$ cat src/rtl/mem_arbiter.sv
// Shares the main-memory line port between icache fills and dcache fills/write-backs.
// Round-robin grant, one transaction in flight, fixed per-type latency counted down from the grant.
module mem_arbiter #(
    parameter int ADDR_W     = 26,
    parameter int LINE_W     = 128,
    parameter int RD_LATENCY = 10,
    parameter int WR_LATENCY = 5
) (
    input  logic              clk,
    input  logic              reset,
    input  logic              ireq,
    input  logic [ADDR_W-1:0] iaddr,
    output logic [LINE_W-1:0] idata,
    output logic              iready,
    input  logic              dreq,
    input  logic              dwe,
    input  logic [ADDR_W-1:0] daddr,
    input  logic [LINE_W-1:0] dwdata,
    output logic [LINE_W-1:0] ddata,
    output logic              dready,
    output logic              dwack,
    output logic              busy,
    output logic              ram_en,
    output logic              ram_we,
    output logic [ADDR_W-1:0] ram_addr,
    output logic [LINE_W-1:0] ram_wdata,
    input  logic [LINE_W-1:0] ram_rdata
);

    localparam int MAX_LAT = (RD_LATENCY > WR_LATENCY) ? RD_LATENCY : WR_LATENCY;
    localparam int CNT_W   = $clog2(MAX_LAT + 1);

    localparam logic [CNT_W-1:0] RD_START = CNT_W'(RD_LATENCY - 1);
    localparam logic [CNT_W-1:0] WR_START = CNT_W'(WR_LATENCY - 1);
    localparam logic [CNT_W-1:0] CNT_ONE  = CNT_W'(1);
    localparam logic [CNT_W-1:0] CNT_TWO  = CNT_W'(2);

    localparam logic OWN_I = 1'b0;
    localparam logic OWN_D = 1'b1;

    typedef enum logic [1:0] {
        IDLE = 2'd0,
        WAIT = 2'd1,
        RESP = 2'd2
    } state_t;

    state_t             state_q, state_d;
    logic [CNT_W-1:0]   cnt_q, cnt_d;
    logic               owner_q, owner_d;
    logic               we_q, we_d;
    logic [ADDR_W-1:0]  addr_q, addr_d;
    logic [LINE_W-1:0]  wdata_q, wdata_d;
    logic               last_grant_q, last_grant_d;
    logic               cool_i_q, cool_i_d;
    logic               cool_d_q, cool_d_d;
    logic [LINE_W-1:0]  idata_q, idata_d;
    logic [LINE_W-1:0]  ddata_q, ddata_d;

    logic               elig_i;
    logic               elig_d;
    logic               pick_d;

    always_ff @(posedge clk) begin
        if (reset) begin
            state_q      <= IDLE;
            cnt_q        <= '0;
            owner_q      <= OWN_I;
            we_q         <= 1'b0;
            addr_q       <= '0;
            wdata_q      <= '0;
            last_grant_q <= OWN_I;
            cool_i_q     <= 1'b0;
            cool_d_q     <= 1'b0;
            idata_q      <= '0;
            ddata_q      <= '0;
        end else begin
            state_q      <= state_d;
            cnt_q        <= cnt_d;
            owner_q      <= owner_d;
            we_q         <= we_d;
            addr_q       <= addr_d;
            wdata_q      <= wdata_d;
            last_grant_q <= last_grant_d;
            cool_i_q     <= cool_i_d;
            cool_d_q     <= cool_d_d;
            idata_q      <= idata_d;
            ddata_q      <= ddata_d;
        end
    end

    // A requester served in the previous cycle sits out one cycle so the other side gets a turn.
    always_comb begin
        state_d      = state_q;
        cnt_d        = cnt_q;
        owner_d      = owner_q;
        we_d         = we_q;
        addr_d       = addr_q;
        wdata_d      = wdata_q;
        last_grant_d = last_grant_q;
        cool_i_d     = 1'b0;
        cool_d_d     = 1'b0;
        idata_d      = idata_q;
        ddata_d      = ddata_q;
        elig_i       = ireq && !cool_i_q;
        elig_d       = dreq && !cool_d_q;
        pick_d       = 1'b0;

        case (state_q)
            IDLE: begin
                if (elig_i || elig_d) begin
                    pick_d       = (elig_i && elig_d) ? (last_grant_q == OWN_I) : elig_d;
                    owner_d      = pick_d;
                    we_d         = pick_d && dwe;
                    addr_d       = pick_d ? daddr : iaddr;
                    wdata_d      = pick_d ? dwdata : '0;
                    cnt_d        = (pick_d && dwe) ? WR_START : RD_START;
                    last_grant_d = pick_d;
                    state_d      = WAIT;
                end
            end
            WAIT: begin
                cnt_d = cnt_q - CNT_ONE;
                if (cnt_q == CNT_ONE) begin
                    state_d = RESP;
                    if (!we_q) begin
                        if (owner_q == OWN_D) begin
                            ddata_d = ram_rdata;
                        end else begin
                            idata_d = ram_rdata;
                        end
                    end
                end
            end
            RESP: begin
                state_d  = IDLE;
                cool_i_d = (owner_q == OWN_I);
                cool_d_d = (owner_q == OWN_D);
            end
            default: begin
                state_d = IDLE;
            end
        endcase
    end

    // Reads strobe one cycle earlier than writes so the returned line lands before the response.
    always_comb begin
        busy      = (state_q != IDLE);
        ram_en    = (state_q == WAIT) && (cnt_q == (we_q ? CNT_ONE : CNT_TWO));
        ram_we    = ram_en && we_q;
        ram_addr  = addr_q;
        ram_wdata = wdata_q;
        iready    = (state_q == RESP) && (owner_q == OWN_I);
        dready    = (state_q == RESP) && (owner_q == OWN_D) && !we_q;
        dwack     = (state_q == RESP) && (owner_q == OWN_D) && we_q;
        idata     = idata_q;
        ddata     = ddata_q;
    end

endmodule
$ cat config.mk
export PLATFORM = ihp-sg13g2
export DESIGN_NAME = mem_arbiter
export DESIGN_NICKNAME = d
export VERILOG_FILES = /design/src/rtl/mem_arbiter.sv
export SDC_FILE = /design/constraint.sdc
export NUM_CORES = 1
export LEC_CHECK = 0
export BUFFER_PORTS_ARGS = -buffer_cell sg13g2_buf_4
export CORE_MARGIN = 35
export CORE_UTILIZATION = 45
export DETAILED_ROUTE_END_ITERATION = 10
export GPL_ROUTABILITY_DRIVEN = 0
export MAX_ROUTING_LAYER = Metal4
export PLACE_DENSITY = 0.87
export RECOVER_POWER = 50
export SLEW_MARGIN = 10
export SYNTH_ARGS = -nofsm -noshare
export SYNTH_HDL_FRONTEND = slang
export SYNTH_SLANG_ARGS = --single-unit
$ cat constraint.sdc
create_clock -name clk -period 1.3 [get_ports clk]
set_clock_uncertainty 0.05 [all_clocks]
set_input_delay 0.195 -clock clk [delete_from_list [all_inputs] [get_ports clk]]
set_output_delay 0.195 -clock clk [all_outputs]
set_load 0.05 [all_outputs]
==> results of run 1 <==
-- Yosys cell counts, drive strengths merged --
cell / instances / share of area [%]
a21oi: 264 / 7.4
a221oi: 1 / 0.045
a22oi: 129 / 4.3
and2: 2 / 0.056
buf: 149 / 5.1
dfrbpq: 420 / 64
inv: 4 / 0.067
mux2: 26 / 1.5
nand2: 515 / 12
nand2b: 5 / 0.16
nand3: 3 / 0.084
nand3b: 1 / 0.039
nor2: 195 / 4.4
nor2b: 6 / 0.18
nor3: 31 / 0.87
nor4: 1 / 0.067
o21ai: 6 / 0.17
or2: 2 / 0.056
or3: 1 / 0.039
tiehi: 1 / 0.022
-- routing by layer --
layer | vias up | global-route usage (%) | share of wire [%] | wire length (microns)
Metal5 | - | - | 0 | 0
Metal2 | 12700 | 42.0 | 41 | 81800
Metal1 | 9227 | - | - | -
Metal4 | 0 | 3.09 | 16 | 31500
Metal3 | 3506 | 26.2 | 43 | 85400
-- worst reg2reg max path, stage delays in order, from the launching register on --
cell and delay, ns:
dfrbpq_2 0.19, buf_1 0.09, buf_8 0.09, nor2_2 0.04, o21ai_1 0.08, buf_2 0.18, buf_16 0.12, buf_16 0.08
buf_16 0.07, buf_1 0.09, buf_1 0.10, a22oi_1 0.09, nor2_1 0.11
-- stage by stage --
stage / TNS, ns / hold slack, ns
2_1_floorplan: 0 / 0.230
3_3_place_gp: -4.29 / 0.236
3_5_place_dp: -6.65 / 0.241
4_1_cts: -1.93 / 0.00155
5_1_grt: -39.73 / 0.0313
6_report: -15.36 / 0.0675
-- final cells by class --
cell class,instances,area (sq um),area share [%]
multi-input combinational,1188,12800,20.3
timing repair buffer,1365,23900,37.9
clock buffer,65,2750,4.36
tie,420,3050,4.83
sequential,420,20600,32.6
clock inverter,1,10.9,0.0172
inverter,4,29.0,0.0460
-- state kept, by name (all words and copies together) (netlist names) --
register      flops
last_grant_q      1
cool_i_q          1
we_q              1
cool_d_q          1
ram_addr         26
ddata           128
cnt_q             4
idata           128
state_q           2
ram_wdata       128
-- worst min path at each step --
stage / startpoint / end / slack (ns) / cells after the start
after floorplan: cnt_q[3]$_SDFFE_PP0P_ / cnt_q[3]$_SDFFE_PP0P_ / 0.23 / 2
after global placement: idata[110]$_SDFFE_PP0P_ / idata[110]$_SDFFE_PP0P_ / 0.24 / 2
after detailed placement: idata[17]$_SDFFE_PP0P_ / idata[17]$_SDFFE_PP0P_ / 0.24 / 2
after CTS: dwdata[104] / ram_wdata[104]$_SDFFE_PP0P_ / 0.002 / 3
after global routing: dwdata[72] / ram_wdata[72]$_SDFFE_PP0P_ / 0.03 / 3
final: dwdata[72] / ram_wdata[72]$_SDFFE_PP0P_ / 0.07 / 3
-- repair_timing --
action,4_1_cts,5_1_grt
setup endpoints to repair,174,393
hold buffers,249,1
setup buffers,20,84
hold endpoints to repair,375,1
pin swaps,74,384
gates resized for setup,228,857
-- cells by family after synthesis --
logic type	Yosys count	share of synthesized area (%)
AOI/OAI and AO/OA	400	12.0
DFF	420	63.7
and+or+nand+nor	762	17.6
other	1	0.0225
muxes	26	1.46
buffers and inverters	153	5.20
-- report_power, final --
group	switching, mW	total, mW	internal (mW)
Combinational	3.34	6.20	2.86
Sequential	0.317	18.5	18.1
Clock	4.63	11.4	6.74
Total	8.29	36.0	27.7
==> flow_metrics.env, run 1 <==
export IMPL_grt_pass1_vias=21800
export IMPL_status="complete, but fails checks"
export IMPL_power_density_mw_per_mm2=571
export IMPL_dieArea_sq_mm=0.114
export IMPL_drv_fanout=0
export IMPL_drv_slew=0
export IMPL_antenna_left=0
export IMPL_hold_path_class="in2reg"
export IMPL_critical_path_max_fanout=7
export IMPL_crit_type="reg2reg"
export IMPL_period_needed_ns=1.49
export IMPL_fin_util_pct=89.1
export IMPL_final_common_cell="buf_4"
export IMPL_dp_cells=3051
export IMPL_violations="setup timing"
export IMPL_initial_utilization_pct=45.6
export IMPL_setup_violations=318
export IMPL_grt_util_all_layers_pct=24.0
export IMPL_p_total_mw=36.0
export IMPL_routed_via_count=25400
export IMPL_boundaryPins=729
export IMPL_dpl_hpwl_microns=95200
export IMPL_maxCapViolations=0
export IMPL_reg2reg_depth=12
export IMPL_grt_pass1_wl_microns=215000
export IMPL_fin_nets=3774
export IMPL_wire_per_inst_microns=57.4
export IMPL_cpMaxStageDelayCell="dfrbpq_2"
export IMPL_nFillCells=1277
export IMPL_overflow=0
export IMPL_viasPerCell=7.35
export IMPL_coreArea_sq_mm=0.0709
export IMPL_ir_drop_v=0.0213
export IMPL_fin_ws_ns=-0.191
export IMPL_crit_end="ram_wdata[98]$_SDFFE_PP0P_"
export IMPL_wirelength_microns=199000
export IMPL_design_area_sq_mm=0.0632
export IMPL_required_ns=1.47
export IMPL_initialDrtViolationCount=3866
export IMPL_fp_dieH_microns=338
export IMPL_critical_path_top_delay_family="buffers and inverters"
export IMPL_clk_pin_slew_ns=0.03
export IMPL_drive_gt1_share_pct=49.7
export IMPL_ys_ff_latch=420
export IMPL_drc_errors=0
export IMPL_startpoint="state_q[1]$_SDFFE_PP0P_"
export IMPL_slew_headroom_pct=86.1
export IMPL_antenna_cells=0
export IMPL_total_leakage_power_nw=1450
export IMPL_clock_sinks=420
export IMPL_dpl_cell_area_sq_mm=0.0476
export IMPL_n_tap_cell=0
export IMPL_r2r_start="state_q[1]$_SDFFE_PP0P_"
export IMPL_syn_area_per_cell_sq_um=18.3
export IMPL_crit_chain="buf_1 > buf_8 > nor2_2 > o21ai_1 > buf_2 > buf_16 > buf_16 > buf_16 > buf_1 > buf_1 > a22oi_1 > nor2_1"
export IMPL_synthToLayoutAreaGrowth_pct=95.6
export IMPL_instances_no_fill=3463
export IMPL_arrival_ns=1.66
export IMPL_crit_path_max_incr_delay_ns=0.19
export IMPL_worst_path_buf_inv=8
export IMPL_first_pass_iters=10
export IMPL_io_buffer_count=728
export IMPL_yosys_warnings=1
export IMPL_preCtsSetupSlack_ns=-0.170
export IMPL_finalHoldViolCount=0
export IMPL_seq_area_frac_synth_pct=63.7
export IMPL_synth_distinct_cells=26
export IMPL_die_x_microns=338
export IMPL_num_rows=70
export IMPL_syn_inst=1762
export IMPL_worstSkewPairLatency_ns=0.36
export IMPL_antenna_found_initial=0
export IMPL_path_depth=12
export IMPL_worst_slew_pin_slew_ns=0.348
export IMPL_cts_tree="built"
export IMPL_finalCritPeriodShare_pct=115
export IMPL_r2r_setup_slack_ns=-0.19
export IMPL_cts_buffer_depth=3
export IMPL_cts_root_buf="buf_8"
export IMPL_cts_buffers=62
export IMPL_final_cell_mix="buf_4 (732), tiehi (420), dfrbpq_1 (417)"
export IMPL_r2r_end="ram_wdata[98]$_SDFFE_PP0P_"
export IMPL_grt_max_degree=9
export IMPL_rsz0062_at_grt="yes"
export IMPL_fmax_mhz=671
export IMPL_critPathLaunchType="flop"
export IMPL_end_kind="flop"
export IMPL_htreeDepth=3
export IMPL_netlist_area_sq_mm=0.0323
(Power assumes the default switching activity.)
==> inputs of run 2 (changes only) <==
CTS_CLUSTER_SIZE = 8   (was default)
PLACE_DENSITY = 0.84   (was 0.87)
REMOVE_ABC_BUFFERS = 1   (was default)
clock period = 1.6 ns   (was 1.3 ns; I/O delays follow)
==> run 2 against run 1 <==
Count of clock-buffer cells in the layout stayed put. Highest routed layer unchanged. Core utilization is 18 points lower. Register-to-register slack better by 0.16 ns. Combinational power is 49% lower. The run still ends with setup timing unresolved.
==> flow_metrics.env, run 2 (same netlist as run 1, synthesis figures left out) <==
export IMPL_die_x_microns=338
export IMPL_fmax_mhz=612
export IMPL_power_density_mw_per_mm2=539
export IMPL_htreeDepth=3
export IMPL_synthToLayoutAreaGrowth_pct=55.3
export IMPL_nFillCells=2899
export IMPL_dpl_hpwl_microns=97800
export IMPL_dpl_cell_area_sq_mm=0.0466
export IMPL_cts_root_buf="buf_8"
export IMPL_crit_path_max_incr_delay_ns=0.24
export IMPL_crit_type="reg2reg"
export IMPL_boundaryPins=729
export IMPL_final_common_cell="buf_1"
export IMPL_clock_sinks=420
export IMPL_cts_tree="built"
export IMPL_hold_path_class="in2reg"
export IMPL_first_pass_iters=5
export IMPL_initial_utilization_pct=45.6
export IMPL_critical_path_max_fanout=8
export IMPL_cts_buffer_depth=3
export IMPL_cts_buffers=62
export IMPL_antenna_cells=0
export IMPL_grt_pass1_vias=19900
export IMPL_wire_per_inst_microns=43.8
export IMPL_fin_util_pct=70.8
export IMPL_dieArea_sq_mm=0.114
export IMPL_drive_gt1_share_pct=14.2
export IMPL_arrival_ns=1.76
export IMPL_antenna_left=0
export IMPL_design_area_sq_mm=0.0502
export IMPL_end_kind="flop"
export IMPL_maxCapViolations=0
export IMPL_status="complete, but fails checks"
export IMPL_critPathLaunchType="flop"
export IMPL_required_ns=1.72
export IMPL_routed_via_count=21000
export IMPL_initialDrtViolationCount=2055
export IMPL_finalHoldViolCount=0
export IMPL_crit_chain="nand2b_2 > nor4_2 > buf_2 > and2_1 > buf_8 > buf_1 > nand2_1 > a21oi_1"
export IMPL_setup_violations=1
export IMPL_worst_slew_pin_slew_ns=0.391
export IMPL_num_rows=70
export IMPL_drc_errors=0
export IMPL_total_leakage_power_nw=1750
export IMPL_fp_dieH_microns=338
export IMPL_n_tap_cell=0
export IMPL_viasPerCell=6.32
export IMPL_grt_max_degree=9
export IMPL_ir_drop_v=0.0150
export IMPL_clk_pin_slew_ns=0.03
export IMPL_wirelength_microns=145000
export IMPL_cpMaxStageDelayCell="a21oi_1"
export IMPL_hold_ws_ns=0.0221
export IMPL_slew_headroom_pct=84.4
export IMPL_grt_util_all_layers_pct=21.2
export IMPL_drv_slew=0
export IMPL_overflow=0
export IMPL_finalCritPeriodShare_pct=102
export IMPL_grt_pass1_wl_microns=190000
export IMPL_io_buffer_count=728
export IMPL_fin_nets=3628
export IMPL_period_needed_ns=1.63
export IMPL_drv_fanout=0
export IMPL_worstSkewPairLatency_ns=0.35
export IMPL_final_cell_mix="buf_1 (598), nand2_1 (505), dfrbpq_1 (420), tiehi (420), buf_4 (330)"
export IMPL_fin_ws_ns=-0.0336
export IMPL_violations="setup timing"
export IMPL_coreArea_sq_mm=0.0709
export IMPL_antenna_found_initial=1
-- run 2: critical path: cells and delay by family, from the launching register on --
family	cells	cell delay, ns
compound gates	1	0.24
buf+inv	3	0.44
flops	1	0.19
simple gates	4	0.53
-- run 2: final cells by class --
type                       instances  area [sq um]  area share (%)
clock buffer                      65          2750            5.49
clock inverter                     1          10.9          0.0217
inverter                           4          21.8          0.0434
multi-input combinational       1188         10000            20.0
sequential                       420         20600            41.0
tie                              420          3050            6.08
timing repair buffer            1219         13700            27.3
-- run 2: path summary, 6_finish.rpt --
kind | cells after the start | end | slack [ns] | from
worst max-delay path | 8 | ddata[59]$_SDFFE_PP0P_ | -0.03 | cnt_q[1]$_SDFFE_PP0P_
worst min-delay path | 3 | ram_wdata[95]$_SDFFE_PP0P_ | 0.02 | dwdata[95]
worst max register to register | 8 | ddata[59]$_SDFFE_PP0P_ | -0.03 | cnt_q[1]$_SDFFE_PP0P_
worst min register to register | 2 | idata[82]$_SDFFE_PP0P_ | 0.24 | idata[82]$_SDFFE_PP0P_
-- run 2: stage by stage --
stage / worst slack, ns / setup TNS (ns) / cells / total power, mW
after floorplan: -5.96 / -1104.81 / 2032 / 16.4
after global placement: 0.0820 / 0 / 3016 / 17.8
after detailed placement: -0.00962 / -0.00962 / 3019 / 17.8
after CTS: 0.00124 / 0 / 3304 / 26.7
after global routing: -0.170 / -0.365 / 3317 / 27.5
final: -0.0336 / -0.0336 / 3317 / 27.0
-- run 2: metal layers --
layer   vias to the layer above  wire [microns]  track usage [%]
Metal4                        0           20700             3.50
Metal2                    10300           71600             40.5
Metal3                     1812           53100             20.0
Metal5                        -               0                -
Metal1                     8897               -                -
-- run 2: what timing repair did --
item / 4_1_cts / 5_1_grt
hold buffers: 219 / 11
endpoints found under the setup margin: 5 / 92
resized for setup: 0 / 12
endpoints found under the hold margin: 330 / 12
setup buffers: 0 / 2
pin swaps: 1 / 1
-- run 2: power by group --
part	switching [mW]	internal [mW]
clock network	3.44	5.47
logic	2.00	1.19
registers	0.174	14.7
==> inputs of run 3 (changes only) <==
ABC_AREA = 1   (was default)
PLACE_DENSITY = 0.82   (was 0.84)
==> run 3 against run 2 <==
The run now ends clean. Count of clock-buffer cells in the layout is the same. Sequential share of layout area grew 1.2 points. Clock power grew 2%. Setup slack gained 0.17 ns. Critical path type unchanged.
==> flow_metrics.env, run 3 <==
export IMPL_status="finished, final reports clean"
export IMPL_slew_headroom_pct=83.7
export IMPL_grt_pass1_vias=18100
export IMPL_fin_nets=3401
export IMPL_finalHoldViolCount=0
export IMPL_syn_area_per_cell_sq_um=20.1
export IMPL_die_x_microns=351
export IMPL_critPathMostFrequentCell="buf_2"
export IMPL_area_sequential_sq_mm=0.0206
export IMPL_initialDrtViolationCount=835
export IMPL_coreArea_sq_mm=0.0776
export IMPL_cts_buffer_depth=3
export IMPL_overflow=0
export IMPL_grt_max_degree=9
export IMPL_required_ns=1.72
export IMPL_startpoint="cnt_q[1]$_SDFFE_PP0P_"
export IMPL_antenna_cells=0
export IMPL_finalCritPeriodShare_pct=91.2
export IMPL_syn_inst=1772
export IMPL_crit_type="reg2reg"
export IMPL_dp_cells=3023
export IMPL_r2r_end="ddata[4]$_SDFFE_PP0P_"
export IMPL_synth_top_area_cell="dfrbpq_1"
export IMPL_wire_per_inst_microns=38.5
export IMPL_yosys_warnings=1
export IMPL_drive_gt1_share_pct=29.2
export IMPL_synth_distinct_cells=23
export IMPL_hold_path_class="in2reg"
export IMPL_cts_tree="built"
export IMPL_antenna_left=0
export IMPL_total_leakage_power_nw=2170
export IMPL_ys_top_cells_by_area="dfrbpq_1 (58%), nor3_2 (11%), nor2_1 (9.2%)"
export IMPL_worst_path_buf_inv=5
export IMPL_cpMaxStageDelayCell="dfrbpq_1"
export IMPL_arrival_ns=1.58
export IMPL_ys_ff_latch=420
export IMPL_maxCapViolations=0
export IMPL_r2r_setup_slack_ns=0.14
export IMPL_period_needed_ns=1.46
export IMPL_grt_util_all_layers_pct=16.7
export IMPL_fin_ws_ns=0.140
export IMPL_setup_violations=0
export IMPL_io_buffer_count=728
export IMPL_nFillCells=3793
export IMPL_fp_dieH_microns=351
export IMPL_ir_drop_v=0.0107
export IMPL_yosysMostFrequentCell="nor2_1"
export IMPL_cts_root_buf="buf_16"
export IMPL_synthToLayoutAreaGrowth_pct=36.6
export IMPL_final_cell_mix="buf_1 (591), nor2_1 (453), dfrbpq_1 (420), tiehi (420), buf_4 (322)"
export IMPL_htreeDepth=3
export IMPL_dpl_hpwl_microns=102000
export IMPL_synthFlopType="dfrbpq_1"
export IMPL_seq_area_frac_synth_pct=57.7
export IMPL_crit_path_max_incr_delay_ns=0.20
export IMPL_drc_errors=0
export IMPL_crit_chain="inv_1 > nand2_2 > nor3_2 > nand3_1 > buf_2 > inv_4 > buf_2 > buf_2 > nor2_1 > nor3_1"
export IMPL_grt_pass1_wl_microns=162000
export IMPL_p_total_mw=27.1
export IMPL_worstSkewPairLatency_ns=0.29
export IMPL_preCtsSetupSlack_ns=0.109
export IMPL_hold_buffers=0
export IMPL_critical_path_max_fanout=8
export IMPL_reg2reg_depth=10
export IMPL_first_pass_iters=5
export IMPL_initial_utilization_pct=45.9
export IMPL_wirelength_microns=119000
export IMPL_drv_fanout=0
export IMPL_antenna_found_initial=0
export IMPL_synth_top_area_share_pct=57.7
export IMPL_routed_via_count=16600
export IMPL_critPathLaunchType="flop"
export IMPL_num_rows=73
export IMPL_instances_no_fill=3090
export IMPL_multi_input_area_sq_mm=0.0122
export IMPL_final_common_cell="buf_1"
export IMPL_dieArea_sq_mm=0.124
export IMPL_clk_pin_slew_ns=0.03
export IMPL_power_density_mw_per_mm2=557
export IMPL_n_tap_cell=0
export IMPL_cts_buffers=62
export IMPL_drv_slew=0
export IMPL_clock_sinks=420
export IMPL_end_kind="flop"
export IMPL_worst_slew_pin_slew_ns=0.409
export IMPL_boundaryPins=729
export IMPL_crit_end="ddata[4]$_SDFFE_PP0P_"
export IMPL_netlist_area_sq_mm=0.0357
export IMPL_yosys_top_cells_count="nor2_1 (453), dfrbpq_1 (420), nor3_2 (241)"
export IMPL_viasPerCell=5.38
export IMPL_totalNegativeSetupSlack_ns=0
export IMPL_rsz0062_at_grt="no"
export IMPL_path_depth=10
export IMPL_r2r_start="cnt_q[1]$_SDFFE_PP0P_"
export IMPL_fmax_mhz=685
export IMPL_critical_path_top_delay_family="buffers and inverters"
-- run 3: kinds of logic (layout without fill, tap and decap cells) --
group / count (synthesis) / count (layout) / share of synthesized area (%)
flops: 420 / 420 / 57.7
compound gates: 220 / 220 / 6.26
buf+inv: 165 / 1064 / 7.97
simple gates: 966 / 966 / 28.0
other cells: 1 / 420 / 0.0204
-- run 3: worst min-delay path by stage --
stage	from	slack (ns)	cells after the start	to
after floorplan	state_q[0]$_SDFFE_PP0P_	0.22	1	state_q[0]$_SDFFE_PP0P_
after global placement	idata[79]$_SDFFE_PP0P_	0.25	2	idata[79]$_SDFFE_PP0P_
after detailed placement	ddata[30]$_SDFFE_PP0P_	0.25	2	ddata[30]$_SDFFE_PP0P_
after CTS	daddr[9]	0.005	3	ram_addr[9]$_SDFFE_PP0P_
after global routing	daddr[2]	0.01	3	ram_addr[2]$_SDFFE_PP0P_
final	daddr[12]	0.07	3	ram_addr[12]$_SDFFE_PP0P_
-- run 3: stage by stage --
stage	cell area, sq um	util [%]	hold slack (ns)
final	48700	62.7	0.0713
after global routing	48700	62.7	0.0144
after CTS	51700	66.6	0.00549
after detailed placement	48700	62.8	0.250
after global placement	48700	62.8	0.248
after floorplan	36000	-	0.224
-- run 3: power by group --
| part | internal, mW | switching, mW |
|---|---|---|
| Clock | 5.91 | 3.17 |
| Combinational | 0.926 | 2.06 |
| Sequential | 14.9 | 0.203 |
| Total | 21.7 | 5.43 |
-- run 3: worst reg2reg max path, stage by stage, from the launching register on --
cell and delay, ns:
dfrbpq_1 0.20, inv_1 0.07, nand2_2 0.07, nor3_2 0.12, nand3_1 0.09, buf_2 0.12
inv_4 0.08, buf_2 0.18, buf_2 0.20, nor2_1 0.07, nor3_1 0.07
-- run 3: per-layer routing --
layer / part of all wire, % / track usage, % / routed length, microns
Metal5: 0 / - / 0
Metal4: 1.4 / 0.0990 / 1650
Metal3: 57 / 24.9 / 67900
Metal2: 42 / 23.1 / 49400
-- run 3: area by class of cell --
cell class                      instances  share of cell area, %
Multi-Input combinational cell       1186                   25.1
Timing Repair Buffer                  979                   20.1
Tie cell                              420                   6.26
Inverter                               19                  0.242
Clock buffer                           65                   6.06
Clock inverter                          1                 0.0224
Sequential cell                       420                   42.3
-- run 3: what timing repair did --
item	in CTS	in global routing
setup endpoints to repair	0	7
hold endpoints to repair	0	0
resized for setup	0	4
setup buffers	0	1
